==> config.mk <==
export PLATFORM = asap7
export DESIGN_NAME = controller_response_rx
export DESIGN_NICKNAME = d
export VERILOG_FILES = /design/src/rtl/controller_response_rx.sv
export SDC_FILE = /design/constraint.sdc
export NUM_CORES = 1
export LEC_CHECK = 0
export ABC_AREA = 1
export BUFFER_PORTS_ARGS = -buffer_cell BUFx4_ASAP7_75t_R
export CAP_MARGIN = 20
export CORE_MARGIN = 1
export CORE_UTILIZATION = 30
export CORNER = BC
export CTS_BUF_LIST = BUFx8_ASAP7_75t_R BUFx16f_ASAP7_75t_R
export DETAILED_ROUTE_END_ITERATION = 8
export HOLD_SLACK_MARGIN = 3.0
export MAX_ROUTING_LAYER = M5
export PLACE_DENSITY_LB_ADDON = 0.08
export SLEW_MARGIN = 30
export SYNTH_ARGS = -nofsm -noshare
export SYNTH_HDL_FRONTEND = slang
export SYNTH_SLANG_ARGS = --single-unit
==> constraint.sdc <==
# times in ps, capacitances in fF
create_clock -name PCLK -period 580 [get_ports PCLK]
set_input_delay 29 -clock PCLK [delete_from_list [all_inputs] [get_ports PCLK]]
set_output_delay 29 -clock PCLK [all_outputs]
set_load 1 [all_outputs]
==> src/rtl/controller_response_rx.sv <==
// Receive side of the single-wire controller link: decodes a pulse-width coded
// reply frame into a word with a valid strobe, or raises an error strobe.
//
// state      | meaning
// -----------+-----------------------------------------------------------
// S_IDLE     | waiting for arm from the poll transmitter
// S_WAIT_ST  | armed, waiting for the first falling edge of the reply
// S_LOW      | timing a low phase (data bit or stop bit)
// S_HIGH     | timing the high phase between bits
// S_DONE     | frame accepted, valid strobe cycle
// S_ERR      | frame aborted, error strobe cycle
module controller_response_rx #(
   parameter int NUM_BITS    = 64,
   parameter int THRESH      = 200,
   parameter int MIN_LOW     = 25,
   parameter int BIT_TIMEOUT = 500,
   parameter int ARM_TIMEOUT = 20000
) (
   input  logic                PCLK,
   input  logic                PRESERN,
   input  logic                arm,
   input  logic                line_in,
   output logic [NUM_BITS-1:0] resp_data,
   output logic                resp_valid,
   output logic                resp_err,
   output logic                busy
);

   localparam int CW = $clog2(ARM_TIMEOUT + 1);
   localparam int BW = $clog2(NUM_BITS + 1);

   localparam logic [CW-1:0] C_THRESH  = CW'(THRESH);
   localparam logic [CW-1:0] C_MIN_LOW = CW'(MIN_LOW);
   localparam logic [CW-1:0] C_BIT_TO  = CW'(BIT_TIMEOUT);
   localparam logic [CW-1:0] C_ARM_TO  = CW'(ARM_TIMEOUT);
   localparam logic [BW-1:0] C_NBITS   = BW'(NUM_BITS);

   typedef enum logic [2:0] {
      S_IDLE,
      S_WAIT_ST,
      S_LOW,
      S_HIGH,
      S_DONE,
      S_ERR
   } state_t;

   state_t              r_state;
   logic                r_sync1;
   logic                r_line_s;
   logic                r_line_d;
   logic [CW-1:0]       r_cnt;
   logic [NUM_BITS-1:0] r_sh;
   logic [BW-1:0]       r_bit_cnt;
   logic [NUM_BITS-1:0] r_data;
   logic                r_valid;
   logic                r_err;

   logic                w_rise;
   logic                w_fall;
   logic [CW-1:0]       w_len;
   logic                w_short;

   assign w_rise  = r_line_s & ~r_line_d;
   assign w_fall  = ~r_line_s & r_line_d;
   // The counter clears on the cycle after the falling edge is seen, so the
   // low phase length at the rising edge is one more than the count.
   assign w_len   = r_cnt + CW'(1);
   assign w_short = (w_len < C_THRESH);

   always_ff @(posedge PCLK or negedge PRESERN) begin
      if (!PRESERN) begin
         r_sync1  <= 1'b1;
         r_line_s <= 1'b1;
         r_line_d <= 1'b1;
      end else begin
         r_sync1  <= line_in;
         r_line_s <= r_sync1;
         r_line_d <= r_line_s;
      end
   end

   always_ff @(posedge PCLK or negedge PRESERN) begin
      if (!PRESERN) begin
         r_state   <= S_IDLE;
         r_cnt     <= '0;
         r_sh      <= '0;
         r_bit_cnt <= '0;
         r_data    <= '0;
         r_valid   <= 1'b0;
         r_err     <= 1'b0;
      end else begin
         r_valid <= 1'b0;
         r_err   <= 1'b0;
         if (w_rise || w_fall) begin
            r_cnt <= '0;
         end else if (r_cnt != '1) begin
            r_cnt <= r_cnt + CW'(1);
         end

         case (r_state)
            S_IDLE: begin
               if (arm) begin
                  r_state   <= S_WAIT_ST;
                  r_cnt     <= '0;
                  r_sh      <= '0;
                  r_bit_cnt <= '0;
               end
            end
            S_WAIT_ST: begin
               if (w_fall) begin
                  r_state <= S_LOW;
                  r_cnt   <= '0;
               end else if (r_cnt >= C_ARM_TO) begin
                  r_state <= S_ERR;
                  r_err   <= 1'b1;
                  r_cnt   <= '0;
               end
            end
            S_LOW: begin
               if (w_rise) begin
                  r_cnt <= '0;
                  if (w_len < C_MIN_LOW) begin
                     r_state <= S_ERR;
                     r_err   <= 1'b1;
                  end else if (r_bit_cnt < C_NBITS) begin
                     r_sh      <= {r_sh[NUM_BITS-2:0], w_short};
                     r_bit_cnt <= r_bit_cnt + BW'(1);
                     r_state   <= S_HIGH;
                  end else if (w_short) begin
                     r_state <= S_DONE;
                     r_data  <= r_sh;
                     r_valid <= 1'b1;
                  end else begin
                     r_state <= S_ERR;
                     r_err   <= 1'b1;
                  end
               end else if (r_cnt >= C_BIT_TO) begin
                  r_state <= S_ERR;
                  r_err   <= 1'b1;
                  r_cnt   <= '0;
               end
            end
            S_HIGH: begin
               if (w_fall) begin
                  r_state <= S_LOW;
                  r_cnt   <= '0;
               end else if (r_cnt >= C_BIT_TO) begin
                  r_state <= S_ERR;
                  r_err   <= 1'b1;
                  r_cnt   <= '0;
               end
            end
            S_DONE, S_ERR: begin
               r_state <= S_IDLE;
               r_cnt   <= '0;
            end
            default: begin
               r_state <= S_IDLE;
               r_cnt   <= '0;
            end
         endcase
      end
   end

   assign resp_data  = r_data;
   assign resp_valid = r_valid;
   assign resp_err   = r_err;
   assign busy       = (r_state != S_IDLE);

endmodule
==> results of run 1 <==
registers in the layout (all words and copies together) (netlist names):
name        count
r_line_s        1
resp_err        1
r_line_d        1
r_bit_cnt       7
resp_data      64
r_sh           64
r_cnt          15
r_sync1         1
r_state         3
resp_valid      1
path summary, 6_finish.rpt:
| path | start | to | slack, ps | cells after the start |
|---|---|---|---|---|
| worst max-delay path | r_cnt[0]$_DFF_PN0_ | resp_data[53]$_DFFE_PN0P_ | 198 | 12 |
| worst min-delay path | PRESERN | r_sh[37]$_DFFE_PN0P_ | 5 | 3 |
| worst min register to register | r_sync1$_DFF_PN1_ | r_line_s$_DFF_PN1_ | 32 | 1 |
| worst max register to register | r_cnt[0]$_DFF_PN0_ | resp_data[53]$_DFFE_PN0P_ | 198 | 12 |
| max in group asynchronous | PRESERN | r_line_s$_DFF_PN1_ | 467 | 4 |
| min in group PCLK | line_in | r_sync1$_DFF_PN1_ | 10 | 4 |
routing by layer:
layer,global-route usage (%),share of wire [%],vias up
M7,-,0,-
M6,-,0,0
M5,1.598,2.3,0
M4,1.524,3.9,55
M3,11.26,48,198
M2,14.37,46,4274
M1,-,-,2792
power breakdown:
part           switching [W]  leakage (nW)  internal (W)
Combinational       0.000143          48.2     0.0000295
Clock               0.000187          6.26      0.000288
Sequential        0.00000643          15.8      0.000237
stage by stage:
stage | total power (W) | utilization [%] | hold WS [ps]
finish | 0.0008910 | 35.79 | 5.192
CTS | 0.0009049 | 35.66 | 5.260
detailed placement | 0.0004237 | 33.93 | 35.45
floorplan | 0.0004154 | - | 3.208
global route | 0.0009262 | 35.79 | 7.048
global placement | 0.0004241 | 33.93 | 35.17
critical path: cells and delay by family, from the launching register on:
kind            cells  cell delay [ps]
buf+inv             1               42
compound gates      2               24
simple gates        8              189
xor+xnor            1               22
flops               1               52
cells by family (layout without fill, tap and decap cells):
family | count (synthesis) | after routing
XOR/XNOR | 16 | 16
AO/OA/AOI/OAI | 174 | 174
buffers and inverters | 215 | 292
AND/OR/NAND/NOR | 232 | 232
other | 1 | 158
flip-flops | 158 | 158
cell usage in the layout, fill, tap and decap left out, drive strengths merged:
cell and count:
AND2 8, OR2 1, NAND3 72, NOR2 29
OR4 1, XOR2 16, AO21 4, AND3 11
NOR3 1, AOI21 15, OR3 1, OAI22 67
AND4 1, DFFASRHQN 158, OA21 10, BUF 109
TIEHI 158, AND5 1, NAND2 106, OAI21 78
INV 183
cell type report:
| class | count | area (sq um) |
|---|---|---|
| well taps | 150 | 4.374 |
| clock buffers | 19 | 5.657 |
| repair buffers | 90 | 9.419 |
| inverters | 170 | 7.465 |
| fillers | 2025 | 266.1 |
| flip-flops and latches | 158 | 59.89 |
| clock inverters | 13 | 0.9040 |
| tie cells | 158 | 6.911 |
| multi-input cells | 422 | 53.68 |
repair_timing:
item / 4_1_cts / 5_1_grt
hold endpoints to repair: 54 / 0
gates resized for setup: 0 / 0
setup endpoints to repair: 0 / 0
hold buffers: 8 / 0
==> key figures, run 1 <==
Logic synthesis
  – Synth top area cells: DFFASRHQNx1, NAND3x1, OAI22x1
  – Syn_area_per_cell: 0.1587 sq um
  – Leading area contributor after synthesis: DFFASRHQNx1
  – Commonest cells post-synth: INVx1, DFFASRHQNx1, OAI21x1
  – Post-synthesis adder-cell area fraction: 0%
  – Sequential area share after synthesis: 47.41%
  – Post-synth top area share: 47.41%
  – Synth warnings: 1
  – Top-count cell post-synth: INVx1
  – Synthesized flop and latch total: 158
  – Gate Count Post-Synth: 796
  – Top_reg_cell synth: DFFASRHQNx1
  – Main combinational cell family by area after synthesis: simple AND/OR/NAND/NOR gates
  – Compound-cell area share of the yosys netlist: 17.41%
  – Synth Cell Area: 126.3 sq um
  – Netlist cell types: 31
  – Post-synth ARST share: 100.0%
  – Simple-gate portion of the synthesized area: 22.88%
  – Xor/xnor share of the synthesized area: 2.078%

Detailed routing
  – Initial DRT Pass Iterations: 3
  – DRT antenna net count: 0
  – M4 wire length: 92 um
  – Routed wire length: 2344 um
  – Routed length on M2: 1071 um
  – Vias: 7319
  – 1st-iter DRT viols: 159
  – M3 Routed Length: 1125 um
  – Residual DRC count: 0
  – Vias per inst: 6.203
  – Routed len/inst: 1.986 um

Timing
  – Slew HR: 36.22%
  – Total Neg Setup Slack: 0 ps
  – RSZ-0062 raised after global routing: false
  – Minimum clock period: 382.3 ps
  – Clock Skew: 6.993 ps
  – Fin. Hold Viols: 0
  – Final Cycle Share: 65.91%
  – Final slew viol count: 0
  – Worst-Margin Slew: 204.1 ps
  – Final WS setup: 197.7 ps
  – Achievable Freq: 2.616 GHz
  – Final setup fails: 0

Finish
  – Final #Nets: 1021
  – Area grow syn2layout: 17.41%
  – ANT cells: 0
  – Post-Layout Cell Count: 1180
  – Ratio of cells with drive above 1 in the final layout: 20.10%
  – Post-route cell area: 148.3 sq um

Power
  – VDD IR max: 4.210 mV
  – PD cells: 6008 nW/um^2
  – Leakage: 70.26 nW

Global routing
  – First-pass GRT wire length: 3775 um
  – GRT Overall Usage: 7.640%
  – GRT overflow: 0
  – Largest net degree at the start of global routing: 72
  – Vias in the first global route: 6954

Place
  – Post-DP HPWL: 1525 um
  – Placed insts: 1138
  – Number of port buffers: 70
  – Worst slack, placed: 200.4 ps
  – Gpl congestion: 0.5420
  – Placed Area: 140.6 sq um

Min path
  – Hold Crit Class: in -> async

Clock network
  – Root Driver: BUFx8
  – Skew-Pair Late Insertion Delay: 62 ps
  – CTS HTree Levels: 4
  – Setup Fix Bufs, Post-CTS: 0
  – Maximum clock insertion buffer count: 2
  – CTS tree: done
  – Clock sinks: 158
  – TritonCTS Buffers: 17
  – Clock-pin slew on the worst setup and hold paths: 11 ps

Floorplan
  – DIE AREA: 507.2 sq um
  – Effective utilization at floorplan: 30.48%
  – Boundary Pins: 71
  – Die width: 22.52 um
  – Die Height: 22.52 um
  – Row cnt: 75
  – Floorplan Core Area: 414.4 sq um

Outcome
  – Outcome: finished, final reports clean

Critical path
  – Critical Path AT: 426 ps
  – Worst-path cell chain: NOR2x2 -> NAND2x2 -> NOR2x2 -> NAND2x2 -> XOR2x1 -> AOI21x1 -> NAND2x2 -> OAI21x1 -> NOR2x2 -> BUFx6f -> NAND3x1 -> NAND2x2
  – Required time worst endpoint: 624 ps
  – Crit-path slowest cell: NOR2x2
  – Critical path class: reg -> reg
  – Critical Path Max Stage Delay: 54 ps
  – Crit path top cell by count: NAND2x2
  – Startpoint Class: register
  – Critical path fanouts, max: 30
  – Crit path capture type: register

Flow run
  – Max Cap Viol: 0
(Power assumes the default switching activity.)
==> inputs of run 2 (changes only) <==
Settings changed: ABC_AREA 1 to 0.
Clock period 580 ps to 360 ps, I/O delays scaled along.
==> key figures, run 2 <==
Logic synthesis
  – Post-synth ARST share: 100.0% (unchanged)
  – Commonest cells post-synth: DFFASRHQNx1, INVx1, AND2x2
  – Synth warnings: 1 (unchanged)
  – Synthesized flop and latch total: 158 (unchanged)
  – Post-synth top area share: 54.69% (+7.3 points)
  – Sequential area share after synthesis: 54.69% (+7.3 points)
  – Netlist cell types: 34 (+9.7%)
  – Synth top area cells: DFFASRHQNx1, OAI21x1, AOI21x1
  – Top_reg_cell synth: DFFASRHQNx1
  – Syn_area_per_cell: 0.1627 sq um (+2.6%)
  – Top-count cell post-synth: DFFASRHQNx1
  – Synth Cell Area: 109.5 sq um (-13%)
  – Gate Count Post-Synth: 673 (-15%)
  – Leading area contributor after synthesis: DFFASRHQNx1

Global routing
  – GRT Overall Usage: 7.836% (+0.20 points)
  – Vias in the first global route: 6411 (-7.8%)
  – GRT overflow: 0 (unchanged)
  – First-pass GRT wire length: 3450 um (-8.6%)
  – Largest net degree at the start of global routing: 65 (-9.7%)

Finish
  – Ratio of cells with drive above 1 in the final layout: 27.61% (+7.5 points)
  – Post-route cell area: 132.1 sq um (-11%)
  – FILL cells: 1798 (-11%)
  – Area grow syn2layout: 20.63%
  – Area of the multi-input gates: 40.91 sq um (-24%)
  – Register area: 59.89 sq um (unchanged)
  – Final #Nets: 911 (-11%)
  – ANT cells: 0 (unchanged)
  – Most frequent cells in the layout: DFFASRHQNx1, TIEHIx1, INVx1

Clock network
  – Clock sinks: 158 (unchanged)
  – TritonCTS Buffers: 17 (unchanged)
  – Root Driver: BUFx8
  – Clock-pin slew on the worst setup and hold paths: 11 ps (about the same)
  – Maximum clock insertion buffer count: 2 (unchanged)
  – CTS HTree Levels: 4 (unchanged)
  – Cts repair resizes: 0 (unchanged)
  – CTS tree: done
  – Skew-Pair Late Insertion Delay: 64 ps (+2 ps)

Timing
  – Fin. Hold Viols: 0 (unchanged)
  – Slew HR: 59.18% (+23 points)
  – Achievable Freq: 3.272 GHz (+25%)
  – RSZ-0062 raised after global routing: false
  – Final Cycle Share: 84.90% (+19 points)
  – Hold_ws: 11.24 ps (+6.051 ps)
  – Worst-Margin Slew: 130.6 ps (-73.46 ps)
  – Final setup fails: 0 (unchanged)
  – Final slew viol count: 0 (unchanged)
  – Total Neg Setup Slack: 0 ps (unchanged)
  – Minimum clock period: 305.6 ps (-76.62 ps)
  – Clock Skew: 9.650 ps (+2.657 ps)

Critical path
  – Crit-path slowest cell: DFFASRHQNx1
  – Worst-path cell chain: OR4x1 -> BUFx3 -> OR3x1 -> AND3x1 -> NOR3x2 -> AND4x2 -> BUFx6f -> AOI21x1
  – CP bufs+invs: 2 (+1)
  – Kind of cell adding the most delay to the critical path: simple AND/OR/NAND/NOR gates
  – Critical path class: reg -> reg
  – Critical Path AT: 356 ps (-70 ps)
  – Critical path fanouts, max: 25 (-17%)
  – Crit path capture type: register
  – Startpoint Class: register
  – Critical Path Max Stage Delay: 55 ps (about the same)
  – Required time worst endpoint: 411 ps (-213 ps)

Detailed routing
  – Routed len/inst: 2.012 um (+1.3%)
  – Vias per inst: 6.392 (+3.1%)
  – Routed wire length: 2133 um (-9.0%)
  – Initial DRT Pass Iterations: 3 (unchanged)
  – DRT antenna net count: 0 (unchanged)
  – Residual DRC count: 0 (unchanged)
  – Vias: 6776 (-7.4%)
  – 1st-iter DRT viols: 190 (+19%)

Outcome
  – Outcome: finished, final reports clean

Floorplan
  – Row cnt: 70 (-6.7%)
  – Floorplan Core Area: 360.3 sq um (-13%)
  – Boundary Pins: 71 (unchanged)
  – DIE AREA: 445.5 sq um (-12%)
  – Effective utilization at floorplan: 30.40% (-0.080 points)
  – Die Height: 21.11 um (-6.3%)
  – Die width: 21.11 um (-6.3%)

Power
  – VDD IR max: 5.433 mV (+29%)
  – Leakage: 64.29 nW (-8.5%)
  – PD cells: 10170 nW/um^2 (+69%)

Place
  – Gpl congestion: 0.5408 (-0.22%)
  – Number of port buffers: 70 (unchanged)
  – Post-DP HPWL: 1388 um (-9.0%)
  – Placed Area: 124.6 sq um (-11%)

Flow run
  – Max Cap Viol: 0 (unchanged)

Min path
  – Hold Crit Class: in -> reg
[run 2: final cells by class]
type	instances	share of cell area (%)
multi-input combinational	391	30.96
clock inverter	14	1.004
clock buffer	18	4.149
tap	140	3.090
inverter	81	2.682
sequential	158	45.33
tie	158	5.231
timing repair buffer	100	7.548
[run 2: timing repair]
item	4_1_cts	5_1_grt
hold endpoints to repair	72	0
hold buffers	10	0
setup buffers	0	0
[run 2: worst paths after layout]
kind                                             end  slack (ps)          startpoint  cells after the start
setup / recovery           resp_data[21]$_DFFE_PN0P_          54  r_cnt[3]$_DFF_PN0_                      8
hold / removal                r_state[0]$_DFFE_PN0P_          11                 arm                      5
setup reg to reg           resp_data[21]$_DFFE_PN0P_          54  r_cnt[3]$_DFF_PN0_                      8
hold reg to reg                   r_line_s$_DFF_PN1_          32   r_sync1$_DFF_PN1_                      1
max in group asynchronous  resp_data[12]$_DFFE_PN0P_         270             PRESERN                      5
min in group asynchronous       r_sh[50]$_DFFE_PN0P_          13             PRESERN                      4
[run 2: stage by stage]
| step | setup WS (ps) | utilization, % | std cells | total power, W |
|---|---|---|---|---|
| after floorplan | 93.57 | - | 830 | 0.0005439 |
| after global placement | 58.62 | 34.58 | 1018 | 0.0005810 |
| after detailed placement | 60.41 | 34.58 | 1018 | 0.0005792 |
| after CTS | 56.68 | 36.67 | 1060 | 0.001359 |
| after global routing | 45.79 | 36.67 | 1060 | 0.001392 |
| final | 54.35 | 36.67 | 1060 | 0.001344 |
[run 2: worst register-to-register path, stage delays in order, from the launching register on]
cell,delay (ps)
DFFASRHQNx1,55
OR4x1,42
BUFx3,27
OR3x1,31
AND3x1,23
NOR3x2,15
AND4x2,51
BUFx6f,30
AOI21x1,27
[run 2: power by group]
group / total (W) / internal, W / leakage (nW) / switching [W]
Combinational: 0.000175 / 0.0000570 / 42.2 / 0.000118
Sequential: 0.000397 / 0.000384 / 15.8 / 0.0000128
Clock: 0.000772 / 0.000457 / 6.32 / 0.000315
[run 2: kinds of logic after synthesis]
kind of cell | share of synthesized area [%]
compound gates | 18.93
flops | 54.69
simple gates | 17.09
xor+xnor | 1.318
buf+inv | 7.934
other cells | 0.03994
[run 2: per-layer routing]
| metal | vias up | wire length, um | global-route usage, % | share of wire, % |
|---|---|---|---|---|
| M7 | - | 0 | - | 0 |
| M4 | 46 | 96 | 1.876 | 4.5 |
| M1 | 2534 | - | - | - |
| M6 | 0 | 0 | - | 0 |
| M5 | 0 | 36 | 1.433 | 1.7 |
| M3 | 194 | 1058 | 11.81 | 50 |
| M2 | 4002 | 941 | 14.36 | 44 |
==> inputs of run 3 (changes only) <==
Clock period 360 ps to 260 ps, I/O delays scaled along.
==> key figures, run 3 (synthesized netlist as in run 2, its figures left out) <==
Floorplan
  – Die width: 21.11 um (unchanged)
  – Row cnt: 70 (unchanged)
  – Boundary Pins: 71 (unchanged)
  – Effective utilization at floorplan: 30.40% (unchanged)
  – DIE AREA: 445.5 sq um (unchanged)
  – Floorplan Core Area: 360.3 sq um (unchanged)
  – Die Height: 21.11 um (unchanged)

Critical path
  – Crit path capture type: register
  – Required time worst endpoint: 304 ps (-107 ps)
  – Critical Path AT: 305 ps (-51 ps)
  – Critical path class: reg -> reg
  – Startpoint Class: register
  – Critical path fanouts, max: 8 (-68%)

Finish
  – Post-Layout Cell Count: 1109 (+4.6%)
  – ANT cells: 0 (unchanged)
  – Final #Nets: 960 (+5.4%)
  – Most frequent cells in the layout: DFFASRHQNx1, TIEHIx1, INVx1
  – Post-route cell area: 140.3 sq um (+6.2%)
  – Ratio of cells with drive above 1 in the final layout: 31.48% (+3.9 points)
  – Core Util, Final: 38.96% (+2.3 points)
  – FILL cells: 1818 (+1.1%)
  – Area grow syn2layout: 28.14%

Place
  – Post-DP HPWL: 1475 um (+6.3%)
  – Number of port buffers: 70 (unchanged)
  – Placed Area: 128.2 sq um (+2.9%)
  – Gpl congestion: 0.5484 (+1.4%)
  – Placed insts: 1044 (+2.6%)

Global routing
  – GRT Overall Usage: 8.117% (+0.28 points)
  – GR peak layer: M2
  – Vias in the first global route: 6563 (+2.4%)
  – GR Layer Usage M4: 1.936% (+0.060 points)
  – GRT overflow: 0 (unchanged)
  – M2 Use GR: 15.34% (+0.98 points)
  – First-pass GRT wire length: 3567 um (+3.4%)
  – Largest net degree at the start of global routing: 41 (-37%)
  – Grt M3 use: 11.87% (+0.060 points)

Timing
  – Worst-Margin Slew: 143.1 ps (+12.48 ps)
  – Clock Skew: 5.726 ps (-3.924 ps)
  – Achievable Freq: 3.823 GHz (+17%)
  – Final slew viol count: 0 (unchanged)
  – Final WS setup: -1.575 ps (-55.93 ps)
  – RSZ-0062 raised after global routing: true
  – Final setup fails: 11 (+11)
  – Fin. Hold Viols: 0 (unchanged)
  – Minimum clock period: 261.6 ps (-44.07 ps)
  – Hold_ws: 6.454 ps (-4.790 ps)
  – Slew HR: 55.28% (-3.9 points)
  – Final Cycle Share: 100.6% (+16 points)

Detailed routing
  – Vias: 7024 (+3.7%)
  – Routed length on M2: 1036 um (+10%)
  – M4 wire length: 97 um (+1.0%)
  – M3 Routed Length: 1115 um (+5.4%)
  – Routed len/inst: 2.063 um (+2.5%)
  – Residual DRC count: 0 (unchanged)
  – DRT antenna net count: 0 (unchanged)
  – Routed wire length: 2288 um (+7.3%)
  – Vias per inst: 6.334 (-0.92%)
  – Initial DRT Pass Iterations: 3 (unchanged)
  – 1st-iter DRT viols: 143 (-25%)

Power
  – Tot Pwr: 0.001876 W (+40%)
  – Leakage: 78.58 nW (+22%)
  – PD cells: 13370 nW/um^2 (+31%)
  – VDD IR max: 7.395 mV (+36%)

Clock network
  – Maximum clock insertion buffer count: 2 (unchanged)
  – Clock-pin slew on the worst setup and hold paths: 10 ps (about the same)
  – Root Driver: BUFx8
  – CTS HTree Levels: 4 (unchanged)
  – CTS tree: done
  – Clock sinks: 158 (unchanged)
  – TritonCTS Buffers: 17 (unchanged)
  – Skew-Pair Late Insertion Delay: 61 ps (-3 ps)

Flow run
  – Max Cap Viol: 0 (unchanged)

Outcome
  – Violated checks: negative setup slack
  – Outcome: complete, but fails checks

Min path
  – Hold Crit Class: in -> reg
## run 3: cell count changes in the layout (fill, tap and decap cells not counted), sizes merged
cell and delta:
BUF +49
## run 3: final cells by class
| class | count | area [sq um] | share of cell area [%] |
|---|---|---|---|
| flip-flops and latches | 158 | 59.89 | 42.68 |
| multi-input cells | 391 | 42.87 | 30.54 |
| repair buffers | 149 | 16.23 | 11.56 |
| tie cells | 158 | 6.911 | 4.924 |
| clock buffers | 18 | 5.482 | 3.906 |
| well taps | 140 | 4.082 | 2.909 |
| inverters | 81 | 3.543 | 2.524 |
| clock inverters | 14 | 1.341 | 0.9557 |
## run 3: report_power, final
| part | internal, W | switching, W |
|---|---|---|
| logic | 0.0000908 | 0.000174 |
| registers | 0.000531 | 0.0000132 |
| clock network | 0.000633 | 0.000434 |
## run 3: stage by stage
stage | setup TNS [ps] | setup WS [ps]
after floorplan | -375.9 | -5.788
after global placement | 0 | 4.158
after detailed placement | -0.6467 | -0.3674
after CTS | -47.52 | -3.226
after global routing | -231.2 | -8.885
final | -9.986 | -1.575
## run 3: routing by layer
metal / part of all wire (%) / vias to the layer above
M7: 0 / -
M3: 49 / 204
M5: 1.7 / 0
M4: 4.2 / 52
M6: 0 / 0
M2: 45 / 4137
M1: - / 2631
## run 3: repair_timing
| action | 4_1_cts | 5_1_grt |
|---|---|---|
| hold endpoints to repair | 47 | 1 |
| cloned | 0 | 6 |
| gates resized for setup | 0 | 44 |
| endpoints found under the setup margin | 23 | 83 |
| pin swaps | 0 | 10 |
| hold buffers | 10 | 1 |
| setup buffers | 0 | 16 |
## run 3: critical path: stages (launching register included)
cell	delay, ps
DFFASRHQNx1	43
OR5x1	40
OR4x2	34
OA21x2	17
OR4x2	45
BUFx6f	21
BUFx12f	13
AND2x4	17
AOI21x1	8
## run 3: final timing paths
path	from	to	slack, ps	cells after the start
setup / recovery	r_cnt[13]$_DFF_PN0_	resp_data[39]$_DFFE_PN0P_	-2	8
hold / removal	arm	r_state[0]$_DFFE_PN0P_	6	5
setup reg to reg	r_cnt[13]$_DFF_PN0_	resp_data[39]$_DFFE_PN0P_	-2	8
hold reg to reg	r_sync1$_DFF_PN1_	r_line_s$_DFF_PN1_	31	1
max in group asynchronous	PRESERN	r_sync1$_DFF_PN1_	151	5
min in group asynchronous	PRESERN	r_sh[15]$_DFFE_PN0P_	10	5
